===== src/rtl/div_pkg.sv =====
// Shared types and constants for the iterative restoring divider.
package div_pkg;

  localparam int unsigned DIV_WIDTH = 16;
  localparam int unsigned CNT_W     = $clog2(DIV_WIDTH + 1);

  typedef enum logic [1:0] {
    S_IDLE,
    S_CALC,
    S_DONE
  } div_state_t;

endpackage


===== src/rtl/div_restore_step.sv =====
// One combinational restoring-division step: shift in a bit, trial-subtract the divisor.
module div_restore_step #(
  parameter int unsigned WIDTH = 16
) (
  input  logic [WIDTH:0]   i_rem,
  input  logic             i_bit,
  input  logic [WIDTH-1:0] i_divisor,
  output logic [WIDTH:0]   o_rem,
  output logic             o_qbit
);

  logic [WIDTH:0] w_shift;
  logic [WIDTH:0] w_diff;
  logic           w_unused_rem_msb;

  // The partial remainder is always below the divisor, so its top bit never survives the shift.
  assign w_unused_rem_msb = i_rem[WIDTH];
  assign w_shift          = {i_rem[WIDTH-1:0], i_bit};
  assign w_diff           = w_shift - {1'b0, i_divisor};

  always_comb begin
    o_qbit = 1'b0;
    o_rem  = w_shift;
    if (w_shift >= {1'b0, i_divisor}) begin
      o_qbit = 1'b1;
      o_rem  = w_diff;
    end
  end

endmodule


===== src/rtl/iter_divider_16bit.sv =====
// 16-bit sequential restoring divider, one quotient bit per clock.
// Define DIVIDER_SIGNED_EN to enable two's complement division via i_signed_op.
module iter_divider_16bit
  import div_pkg::*;
(
  input  logic                 clk,
  input  logic                 rst_n,
  input  logic                 i_start,
  input  logic                 i_signed_op,
  input  logic [DIV_WIDTH-1:0] i_dividend,
  input  logic [DIV_WIDTH-1:0] i_divisor,
  output logic                 o_busy,
  output logic                 o_done,
  output logic [DIV_WIDTH-1:0] o_quotient,
  output logic [DIV_WIDTH-1:0] o_remainder,
  output logic                 o_div_by_zero
);

  div_state_t           r_state, w_state_nxt;
  logic [CNT_W-1:0]     r_cnt;
  logic [DIV_WIDTH-1:0] r_q;
  logic [DIV_WIDTH:0]   r_rem;
  logic [DIV_WIDTH-1:0] r_div;
  logic [DIV_WIDTH-1:0] r_quot;
  logic [DIV_WIDTH-1:0] r_remo;
  logic                 r_dbz;

  logic [DIV_WIDTH:0]   w_rem_nxt;
  logic                 w_qbit;
  logic                 w_last;
  logic                 w_div_zero;
  logic [DIV_WIDTH-1:0] w_dividend_mag;
  logic [DIV_WIDTH-1:0] w_divisor_mag;
  logic [DIV_WIDTH-1:0] w_quot_raw;
  logic [DIV_WIDTH-1:0] w_quot_fix;
  logic [DIV_WIDTH-1:0] w_rem_fix;

  div_restore_step #(.WIDTH(DIV_WIDTH)) u_step (
    .i_rem     (r_rem),
    .i_bit     (r_q[DIV_WIDTH-1]),
    .i_divisor (r_div),
    .o_rem     (w_rem_nxt),
    .o_qbit    (w_qbit)
  );

  assign w_last     = (r_cnt == CNT_W'(DIV_WIDTH - 1));
  assign w_div_zero = (i_divisor == '0);
  assign w_quot_raw = {r_q[DIV_WIDTH-2:0], w_qbit};

`ifdef DIVIDER_SIGNED_EN
  logic w_a_neg, w_b_neg;
  logic r_neg_q, r_neg_r;

  assign w_a_neg        = i_signed_op & i_dividend[DIV_WIDTH-1];
  assign w_b_neg        = i_signed_op & i_divisor[DIV_WIDTH-1];
  assign w_dividend_mag = w_a_neg ? -i_dividend : i_dividend;
  assign w_divisor_mag  = w_b_neg ? -i_divisor : i_divisor;
  assign w_quot_fix     = r_neg_q ? -w_quot_raw : w_quot_raw;
  assign w_rem_fix      = r_neg_r ? -w_rem_nxt[DIV_WIDTH-1:0] : w_rem_nxt[DIV_WIDTH-1:0];

  always_ff @(posedge clk or negedge rst_n) begin
    if (!rst_n) begin
      r_neg_q <= 1'b0;
      r_neg_r <= 1'b0;
    end else if (r_state == S_IDLE && i_start) begin
      r_neg_q <= w_a_neg ^ w_b_neg;
      r_neg_r <= w_a_neg;
    end
  end
`else
  logic w_unused_signed_op;

  assign w_unused_signed_op = i_signed_op;
  assign w_dividend_mag     = i_dividend;
  assign w_divisor_mag      = i_divisor;
  assign w_quot_fix         = w_quot_raw;
  assign w_rem_fix          = w_rem_nxt[DIV_WIDTH-1:0];
`endif

  always_comb begin
    w_state_nxt = r_state;
    o_busy      = (r_state != S_IDLE);
    o_done      = (r_state == S_DONE);
    case (r_state)
      S_IDLE: if (i_start) w_state_nxt = w_div_zero ? S_DONE : S_CALC;
      S_CALC: if (w_last) w_state_nxt = S_DONE;
      S_DONE: w_state_nxt = S_IDLE;
      default: w_state_nxt = S_IDLE;
    endcase
  end

  always_ff @(posedge clk or negedge rst_n) begin
    if (!rst_n) begin
      r_state <= S_IDLE;
      r_cnt   <= '0;
      r_q     <= '0;
      r_rem   <= '0;
      r_div   <= '0;
      r_quot  <= '0;
      r_remo  <= '0;
      r_dbz   <= 1'b0;
    end else begin
      r_state <= w_state_nxt;
      case (r_state)
        S_IDLE: begin
          if (i_start && w_div_zero) begin
            r_quot <= '1;
            r_remo <= i_dividend;
            r_dbz  <= 1'b1;
          end else if (i_start) begin
            r_q   <= w_dividend_mag;
            r_div <= w_divisor_mag;
            r_rem <= '0;
            r_cnt <= '0;
          end
        end
        S_CALC: begin
          r_rem <= w_rem_nxt;
          r_q   <= w_quot_raw;
          r_cnt <= r_cnt + CNT_W'(1);
          // Results are taken straight from the final step so they land on the edge entering DONE.
          if (w_last) begin
            r_quot <= w_quot_fix;
            r_remo <= w_rem_fix;
            r_dbz  <= 1'b0;
          end
        end
        default: ;
      endcase
    end
  end

  assign o_quotient    = r_quot;
  assign o_remainder   = r_remo;
  assign o_div_by_zero = r_dbz;

endmodule


===== config.mk =====
export PLATFORM = asap7
export DESIGN_NAME = iter_divider_16bit
export DESIGN_NICKNAME = d
export VERILOG_FILES = /design/src/rtl/div_pkg.sv /design/src/rtl/div_restore_step.sv /design/src/rtl/iter_divider_16bit.sv
export SDC_FILE = /design/constraint.sdc
export NUM_CORES = 1
export LEC_CHECK = 0
export BUFFER_PORTS_ARGS = -buffer_cell BUFx2_ASAP7_75t_R
export CORE_MARGIN = 0.75
export CORE_UTILIZATION = 53
export CORNER = TC
export CTS_CLUSTER_SIZE = 28
export DETAILED_ROUTE_END_ITERATION = 8
export PLACE_DENSITY = 0.78
export SLEW_MARGIN = 20
export SYNTH_ARGS = -nofsm -noshare
export SYNTH_HDL_FRONTEND = slang
export SYNTH_SLANG_ARGS = --single-unit

===== constraint.sdc =====
# times in ps, capacitances in fF
create_clock -name clk -period 380 [get_ports clk]
set_input_delay 95 -clock clk [delete_from_list [all_inputs] [get_ports clk]]
set_output_delay 95 -clock clk [all_outputs]
set_load 10 [all_outputs]

==> impl_metrics.py, run 1 <==
metrics = {
    "power": {
        "p_leak_nw": 63.8,
        "power.density_mw_per_mm2": 24800,
        "total_power_w": 0.00228,
        "irDropWorstVdd_uv": 6840,
    },
    "detailed_routing": {
        "drc_errors": 0,
        "post_drt_wl_per_cell_um": 2.01,
        "route.m3.wl_um": 862,
        "route.m4.wl_um": 163,
        "drt-total-wl_mm": 1.62,
        "drt_iter0_drc": 173,
        "dr.pass1.iters": 4,
        "antenna_left": 0,
        "m2_length_um": 532,
        "vias": 5760,
        "vias_per_cell": 7.14,
    },
    "synth": {
        "async_reset_ff_frac": 1.00,
        "netlist_instances": 520,
        "synth-seq-area-share": 0.440,
        "synth_most_common_cell": "DFFASRHQNx1",
        "yosysUniqueCellTypes": 34,
        "synth_area_um2": 75.9,
        "ys.flop_type": "DFFASRHQNx1",
        "yosysTopAreaCellShare": 0.440,
        "yosysTopAreaCell": "DFFASRHQNx1",
        "avgSynthCellArea_um2": 0.146,
        "yosys_warnings": 1,
        "synth_area_leaders": "DFFASRHQNx1, AO21x1, XNOR2x2",
        "ys_top_cells_by_count": "DFFASRHQNx1, INVx1, AO21x1",
        "ys_ff_latch": 88,
    },
    "sta": {
        "grt_setup_unrepaired": "true",
        "period_minus_slack_ps": 385,
        "worst_pin_slew_ps": 134,
        "skew_ps": 4.42,
        "hold_viol": 0,
        "relSlewSlack": 0.581,
        "fmax_mhz": 2600,
        "setup_violations": 4,
        "holdWs_ps": 38.1,
        "slew_viol_final": 0,
        "post-route-period-util": 1.01,
        "setup_ws_ps": -5.07,
    },
    "clock_tree": {
        "clockBufferDepth": 2,
        "cts_tree": "built",
        "clock_latency_ps": 66,
        "path_clk_slew_ps": 26,
        "cts-htree-levels": 3,
        "root_buffer": "BUFx4",
        "cts_hold_buf": 0,
        "clkSinkCount": 88,
        "numCtsBuffers": 9,
    },
    "worst_setup_path": {
        "ff2ff_setup_slack_ps": -5,
        "critPathLaunchType": "flip-flop",
        "critical_path_arrival_ps": 437,
        "crit_type": "flip-flop to flip-flop",
        "crit_start": "r_q[15]$_DFFE_PN0P_",
        "critPathMaxFanout": 3,
        "required_ps": 432,
        "r2r_start": "r_q[15]$_DFFE_PN0P_",
        "critPathCaptureType": "flip-flop",
    },
    "floorplan": {
        "die_h_um": 13.5,
        "io_pins": 71,
        "die_w_um": 13.5,
        "start_util": 0.535,
        "num_rows": 44,
        "dieArea_um2": 181,
        "core_area_um2": 142,
    },
    "cells_and_area": {
        "nets": 752,
        "area_growth_pct": 21.3,
        "drive_gt1_frac": 0.349,
        "diodes": 0,
        "fill_cells": 721,
    },
    "global_routing": {
        "grt_pass1_wl_mm": 2.55,
        "first_global_vias": 5372,
        "overflow": 0,
        "grt_max_degree": 51,
        "gr-usage-all-layers": 0.112,
    },
    "placement": {
        "place_congestion": 0.569,
        "hpwl_mm": 1.19,
        "io_buffers": 69,
    },
    "status": {
        "status": "finished, violations left",
        "failed_checks": "negative setup slack",
    },
    "flow_run": {
        "maxCapViolations": 0,
    },
    "min_path": {
        "worstHoldPathType": "input port to asynchronous set/reset pin",
    },
}
[final cells by class]
cell class / instances / area (µm²) / share of cell area
flip-flops and latches: 88 / 33.4 / 0.362
multi-input cells: 335 / 37.0 / 0.402
inverters: 68 / 2.99 / 0.0325
repair buffers: 125 / 10.6 / 0.116
clock inverters: 4 / 0.350 / 0.00380
well taps: 88 / 2.57 / 0.0279
clock buffers: 11 / 1.27 / 0.0138
tie cells: 88 / 3.85 / 0.0418
[routing by layer]
layer | global-route usage | up-vias | share of wire
M7 | 0 | - | 0
M6 | 0 | 0 | 0
M5 | 0.0418 | 0 | 0.037
M4 | 0.0191 | 62 | 0.10
M3 | 0.238 | 387 | 0.53
M2 | 0.245 | 3226 | 0.33
M1 | - | 2085 | -
[timing repair]
action                                  CTS  global route
endpoints found under the hold margin     0             0
cloned                                    1             1
pin swaps                                 8            18
setup buffers                             7             9
endpoints found under the setup margin   15            18
resized for setup                         0             5
[sequential cells by signal, summed over array words and instances, names as in the netlist]
| register | count |
|---|---|
| o_quotient | 16 |
| o_div_by_zero | 1 |
| r_q | 16 |
| r_rem | 16 |
| r_cnt | 5 |
| r_state | 2 |
| o_remainder | 16 |
| r_div | 16 |
[placed cells by master (no fill, tap or decap), types with 7 or more instances in the layout]
cell type and count:
AOI22x1 20, BUFx6f 10, INVx1 67, NOR2x1 12
AND3x1 29, BUFx4 9, XNOR2x1 7, AO32x1 13
AND2x2 30, BUFx3 46, NAND2x1 34, AO21x1 50
DFFASRHQNx1 88, OA22x2 10, AO22x1 7, OA21x2 8
AOI21x1 24, BUFx2 68, TIEHIx1 88, OAI21x1 7
OA211x2 23, XNOR2x2 21
[worst paths after layout]
kind | to | depth (start not counted)
worst max-delay path | o_remainder[10]$_DFFE_PN0P_ | 11
worst min-delay path | o_div_by_zero$_DFFE_PN0P_ | 1
worst min register to register | o_remainder[0]$_DFFE_PN0P_ | 1
worst max register to register | o_remainder[10]$_DFFE_PN0P_ | 11
max in group asynchronous | r_div[2]$_DFFE_PN0P_ | 2
min in group clk | r_div[9]$_DFFE_PN0P_ | 2
[worst max-delay path, cell delays in order (launching register included)]
cell,delay [ps]
DFFASRHQNx1,72
AND2x2,30
FAx1,22
AO21x1,30
AO221x1,35
AND2x2,23
AO221x1,33
AO21x1,24
XNOR2x2,31
AND3x1,25
OA21x2,22
OA22x2,22
[cells by family (layout without fill, tap and decap cells)]
kind of cell | Yosys count | in the layout | synth area share
flip-flops | 88 | 88 | 0.440
XOR/XNOR | 31 | 31 | 0.0669
other | 1 | 88 | 0.000576
buffers and inverters | 97 | 208 | 0.0740
AND/OR/NAND/NOR | 125 | 125 | 0.148
adder cells (fa/ha/maj) | 6 | 6 | 0.0113
AO/OA/AOI/OAI | 172 | 173 | 0.260
[through the flow]
step / area, µm² / util / cells / setup TNS (ps) / setup WS, ps
floorplan: 79.7 / - / 607 / 0 / 1.76
global placement: 88.7 / 0.625 / 774 / -180 / -9.01
detailed placement: 88.7 / 0.625 / 774 / -176 / -14.6
CTS: 91.0 / 0.642 / 797 / -2.34 / -1.83
global route: 92.1 / 0.649 / 807 / -66.7 / -14.1
finish: 92.1 / 0.649 / 807 / -11.2 / -5.07
[report_power, final]
part           internal (W)  switching [W]  total, W  leakage [nW]
Clock             0.0000655      0.0000955  0.000161          1.96
Sequential         0.000477       0.000122  0.000599          15.8
Combinational      0.000739       0.000782   0.00152          46.1
Total               0.00128       0.000999   0.00228          63.8
Note: power is estimated with default switching activity, not from simulation.
==> inputs of run 2 (changes only) <==
- CAP_MARGIN: not set -> 15
- CORE_ASPECT_RATIO: not set -> 0.6
==> run 2 against run 1 <==
  * The run still ends with negative setup slack unresolved
  * Final area shrank 0.65%
  * Global-route usage decreased by 0.21 points
  * Worst hold slack improved by 1.3 ps
  * Clock skew increased by 0.71 ps
  * Die area grew 0.65%
  * Sequential cell count is the same
  * Power grew 0.35%
  * Cell count down 2.2%
  * Combinational power is essentially flat
  * Count of clock-buffer cells in the layout is 1 higher
  * Maximum frequency decreased by 1.7%
==> impl_metrics.py, run 2 (same netlist as run 1, synthesis figures left out) <==
metrics = {
    "sta": {
        "slew_viol_final": 0,
        "grt_setup_unrepaired": "true",
        "post-route-period-util": 1.03,
        "fmax_mhz": 2550,
        "relSlewSlack": 0.625,
        "setup_violations": 10,
        "tns_ps": -51.4,
        "hold_viol": 0,
        "period_minus_slack_ps": 392,
        "skew_ps": 5.13,
        "worst_pin_slew_ps": 120,
        "setup_ws_ps": -11.6,
    },
    "detailed_routing": {
        "drc_errors": 0,
        "dr.pass1.iters": 4,
        "drt-total-wl_mm": 1.63,
        "route.m4.wl_um": 208,
        "m2_length_um": 620,
        "drt_iter0_drc": 139,
        "post_drt_wl_per_cell_um": 2.07,
        "antenna_left": 0,
        "vias": 5842,
        "vias_per_cell": 7.40,
        "route.m3.wl_um": 772,
    },
    "worst_setup_path": {
        "required_ps": 429,
        "ff2ff_setup_slack_ps": -12,
        "critical_path_arrival_ps": 440,
        "critPathLaunchType": "flip-flop",
        "crit_type": "flip-flop to flip-flop",
        "critPathMaxFanout": 2,
        "critPathCaptureType": "flip-flop",
    },
    "global_routing": {
        "grt_pass1_wl_mm": 2.52,
        "gr-usage-all-layers": 0.109,
        "first_global_vias": 5137,
        "grt_max_degree": 54,
        "overflow": 0,
    },
    "clock_tree": {
        "cts_hold_buf": 0,
        "path_clk_slew_ps": 28,
        "clock_latency_ps": 66,
        "numCtsBuffers": 9,
        "cts-htree-levels": 3,
        "root_buffer": "BUFx4",
        "clockBufferDepth": 2,
        "cts_tree": "built",
        "clkSinkCount": 88,
    },
    "power": {
        "irDropWorstVdd_uv": 9450,
        "total_power_w": 0.00229,
        "power.density_mw_per_mm2": 25000,
        "p_leak_nw": 63.5,
    },
    "cells_and_area": {
        "nets": 753,
        "layout_common_cells": "DFFASRHQNx1, TIEHIx1, BUFx2",
        "design_area_um2": 91.5,
        "drive_gt1_frac": 0.350,
        "stdcell_count": 789,
        "fin_util": 0.647,
        "area_growth_pct": 20.5,
        "diodes": 0,
    },
    "floorplan": {
        "dieArea_um2": 183,
        "die_w_um": 16.9,
        "num_rows": 34,
        "die_h_um": 10.8,
        "start_util": 0.537,
        "core_area_um2": 141,
        "io_pins": 71,
    },
    "flow_run": {
        "maxCapViolations": 0,
    },
    "status": {
        "status": "finished, violations left",
        "failed_checks": "negative setup slack",
    },
    "placement": {
        "hpwl_mm": 1.21,
        "place_congestion": 0.624,
        "place_area_um2": 88.4,
        "io_buffers": 69,
        "dp.cells": 757,
    },
    "min_path": {
        "worstHoldPathType": "input port to asynchronous set/reset pin",
    },
}
run 2: final cells by class:
cell class	instances	area [µm²]
fill	736	49.8
tie	88	3.85
clock buffer	12	1.24
inverter	68	2.99
sequential	88	33.4
timing repair buffer	126	10.7
clock inverter	4	0.350
tap	68	1.98
multi-input combinational	335	37.0
run 2: worst max-delay path, stage by stage, from the launching register on:
cell         delay, ps
DFFASRHQNx1         60
INVx1               16
AND2x2              24
FAx1                22
AO21x1              31
AO221x1             35
AND2x2              24
AO221x1             34
AO21x1              26
XNOR2x2             31
AND3x1              26
OA21x2              23
OA22x2              22
run 2: power breakdown:
part	internal [W]	switching, W	total, W	leakage [nW]
Combinational	0.000743	0.000785	0.00153	45.8
Sequential	0.000477	0.000125	0.000602	15.8
Clock	0.0000620	0.0000971	0.000159	1.86
run 2: routing by layer:
metal  GRT usage  share of wire  vias up
M6             0              0        0
M5        0.0184          0.019        0
M1             -              -     2088
M2         0.276           0.38     3230
M7             0              0        -
M4        0.0329           0.13       51
M3         0.209           0.47      473
run 2: metrics by stage:
stage | setup slack, ps | hold WS (ps)
finish | -11.6 | 39.4
global placement | -12.0 | 57.5
global route | -19.3 | 39.9
CTS | -7.47 | 41.4
detailed placement | -17.1 | 58.5
floorplan | 1.76 | 55.2
run 2: what timing repair did:
action / in CTS / in global routing
gates cloned: 1 / 1
pin swaps: 5 / 7
setup buffers: 5 / 9
resized for setup: 1 / 2
hold endpoints to repair: 0 / 0
setup endpoints to repair: 16 / 17
run 2: final timing paths:
check | start | end | cells past startpoint
min in group clk | i_divisor[5] | r_div[5]$_DFFE_PN0P_ | 2
min reg2reg | o_remainder[15]$_DFFE_PN0P_ | o_remainder[15]$_DFFE_PN0P_ | 1
max | r_div[0]$_DFFE_PN0P_ | o_remainder[10]$_DFFE_PN0P_ | 12
max in group asynchronous | rst_n | r_cnt[1]$_DFFE_PN0P_ | 2
max reg2reg | r_div[0]$_DFFE_PN0P_ | o_remainder[10]$_DFFE_PN0P_ | 12
min | rst_n | o_quotient[12]$_DFFE_PN0P_ | 1
==> inputs of run 3 (changes only) <==
- SKIP_LAST_GASP: not set -> 1
==> run 3 against run 2 <==
  * The run still ends with negative setup slack unresolved
  * Sequential power is essentially flat
  * Power unchanged
  * Via count shrank 0.12%
  * Utilization unchanged
  * Global-route usage stayed put
  * Count of clock-buffer cells in the layout unchanged
  * Register-to-register slack hardly changed
  * Clock power barely moved
  * Worst hold slack hardly changed
  * Sequential share of layout area did not move
  * Non-clock buffer count unchanged
  * Cell count stayed put
  * Highest routed layer unchanged
==> impl_metrics.py, run 3 (same netlist as run 1, synthesis figures left out) <==
metrics = {
    "status": {
        "status": "finished, violations left",
        "failed_checks": "negative setup slack",
    },
    "detailed_routing": {
        "post_drt_wl_per_cell_um": 2.07,
        "drt-total-wl_mm": 1.63,
        "antenna_left": 0,
        "vias": 5835,
        "drc_errors": 0,
        "dr.pass1.iters": 4,
        "drt_iter0_drc": 144,
        "vias_per_cell": 7.40,
    },
    "cells_and_area": {
        "diodes": 0,
        "layout_common_cells": "DFFASRHQNx1, TIEHIx1, BUFx2",
        "area_growth_pct": 20.5,
        "nets": 753,
        "drive_gt1_frac": 0.350,
    },
    "global_routing": {
        "first_global_vias": 5137,
        "overflow": 0,
        "grt_pass1_wl_mm": 2.52,
        "gr-usage-all-layers": 0.109,
        "grt_max_degree": 54,
    },
    "floorplan": {
        "io_pins": 71,
        "die_h_um": 10.8,
        "die_w_um": 16.9,
        "start_util": 0.537,
        "dieArea_um2": 183,
        "num_rows": 34,
        "core_area_um2": 141,
    },
    "worst_setup_path": {
        "crit_path_max_incr_delay_ps": 60,
        "required_ps": 429,
        "r2r_end": "o_remainder[10]$_DFFE_PN0P_",
        "worst_path_max_delay_cell": "DFFASRHQNx1",
        "critical_path_arrival_ps": 440,
        "ff2ff_setup_slack_ps": -12,
        "r2r_cells": 12,
        "r2r_start": "r_div[0]$_DFFE_PN0P_",
        "critPathMaxFanout": 2,
        "critPathLaunchType": "flip-flop",
        "cp_cell_sequence": "INVx1 > AND2x2 > FAx1 > AO21x1 > AO221x1 > AND2x2 > AO221x1 > AO21x1 > XNOR2x2 > AND3x1 > OA21x2 > OA22x2",
        "critPathCaptureType": "flip-flop",
        "crit_type": "flip-flop to flip-flop",
    },
    "clock_tree": {
        "clkSinkCount": 88,
        "clock_latency_ps": 66,
        "clockBufferDepth": 2,
        "cts-htree-levels": 3,
        "root_buffer": "BUFx4",
        "numCtsBuffers": 9,
        "path_clk_slew_ps": 28,
        "cts_tree": "built",
    },
    "sta": {
        "setup_ws_ps": -11.6,
        "tns_ps": -51.4,
        "hold_viol": 0,
        "relSlewSlack": 0.625,
        "setup_violations": 10,
        "grt_setup_unrepaired": "true",
        "period_minus_slack_ps": 392,
        "fmax_mhz": 2550,
        "worst_pin_slew_ps": 120,
        "skew_ps": 5.13,
        "post-route-period-util": 1.03,
        "slew_viol_final": 0,
    },
    "placement": {
        "place_congestion": 0.624,
        "place_ws_ps": -17.1,
        "hpwl_mm": 1.21,
        "io_buffers": 69,
    },
    "power": {
        "power.density_mw_per_mm2": 25000,
        "p_leak_nw": 63.5,
        "irDropWorstVdd_uv": 9450,
    },
    "min_path": {
        "worstHoldPathType": "input port to asynchronous set/reset pin",
    },
    "flow_run": {
        "maxCapViolations": 0,
    },
}
## run 3: worst max-delay path by stage
stage,start,to,slack [ps],cells past startpoint
6_report,r_div[0]$_DFFE_PN0P_,o_remainder[10]$_DFFE_PN0P_,-12,12
5_1_grt,r_div[0]$_DFFE_PN0P_,o_remainder[10]$_DFFE_PN0P_,-19,12
4_1_cts,r_div[0]$_DFFE_PN0P_,o_remainder[10]$_DFFE_PN0P_,-7,12
3_5_place_dp,r_q[15]$_DFFE_PN0P_,o_remainder[14]$_DFFE_PN0P_,-17,11
3_3_place_gp,r_q[15]$_DFFE_PN0P_,o_remainder[14]$_DFFE_PN0P_,-12,11
2_1_floorplan,i_divisor[5],o_quotient[10]$_DFFE_PN0P_,2,8
## run 3: cell type report
| cell class | count | area [µm²] |
|---|---|---|
| timing repair buffer | 126 | 10.7 |
| tap | 68 | 1.98 |
| inverter | 68 | 2.99 |
| sequential | 88 | 33.4 |
| clock buffer | 12 | 1.24 |
| tie | 88 | 3.85 |
| clock inverter | 4 | 0.350 |
| fill | 736 | 49.8 |
| multi-input combinational | 335 | 37.0 |
## run 3: through the flow
step	hold slack (ps)	instances	total power (W)	util	cell area [µm²]
after global placement	57.5	757	0.00205	0.626	88.4
after global routing	39.9	789	0.00236	0.647	91.5
after CTS	41.4	779	0.00224	0.641	90.5
final	39.3	789	0.00229	0.647	91.5
after detailed placement	58.5	757	0.00207	0.626	88.4
after floorplan	55.2	607	0.00185	-	79.7
## run 3: critical path: cells and delay by family (launching register included)
family | cells | cell delay (ps)
AO/OA/AOI/OAI | 6 | 170
AND/OR/NAND/NOR | 3 | 74
flip-flops | 1 | 60
XOR/XNOR | 1 | 31
adder cells (fa/ha/maj) | 1 | 22
buffers and inverters | 1 | 16
## run 3: where the power goes
group | switching, W | total (W) | internal [W] | leakage [nW]
Sequential | 0.000125 | 0.000602 | 0.000477 | 15.8
Combinational | 0.000785 | 0.00153 | 0.000743 | 45.8
Clock | 0.0000971 | 0.000159 | 0.0000620 | 1.86
## run 3: layer usage
layer,wire length (µm),vias to the layer above,global-route usage
M2,620,3225,0.276
M3,772,471,0.209
M5,31,0,0.0184
M6,0,0,0
M1,-,2088,-
M4,208,51,0.0329
M7,0,-,0
## run 3: timing repair
action,4_1_cts,5_1_grt
resized for setup,1,2
setup buffers,5,9
pin swaps,5,7
gates cloned,1,1
hold buffers,0,0
endpoints found under the setup margin,16,17
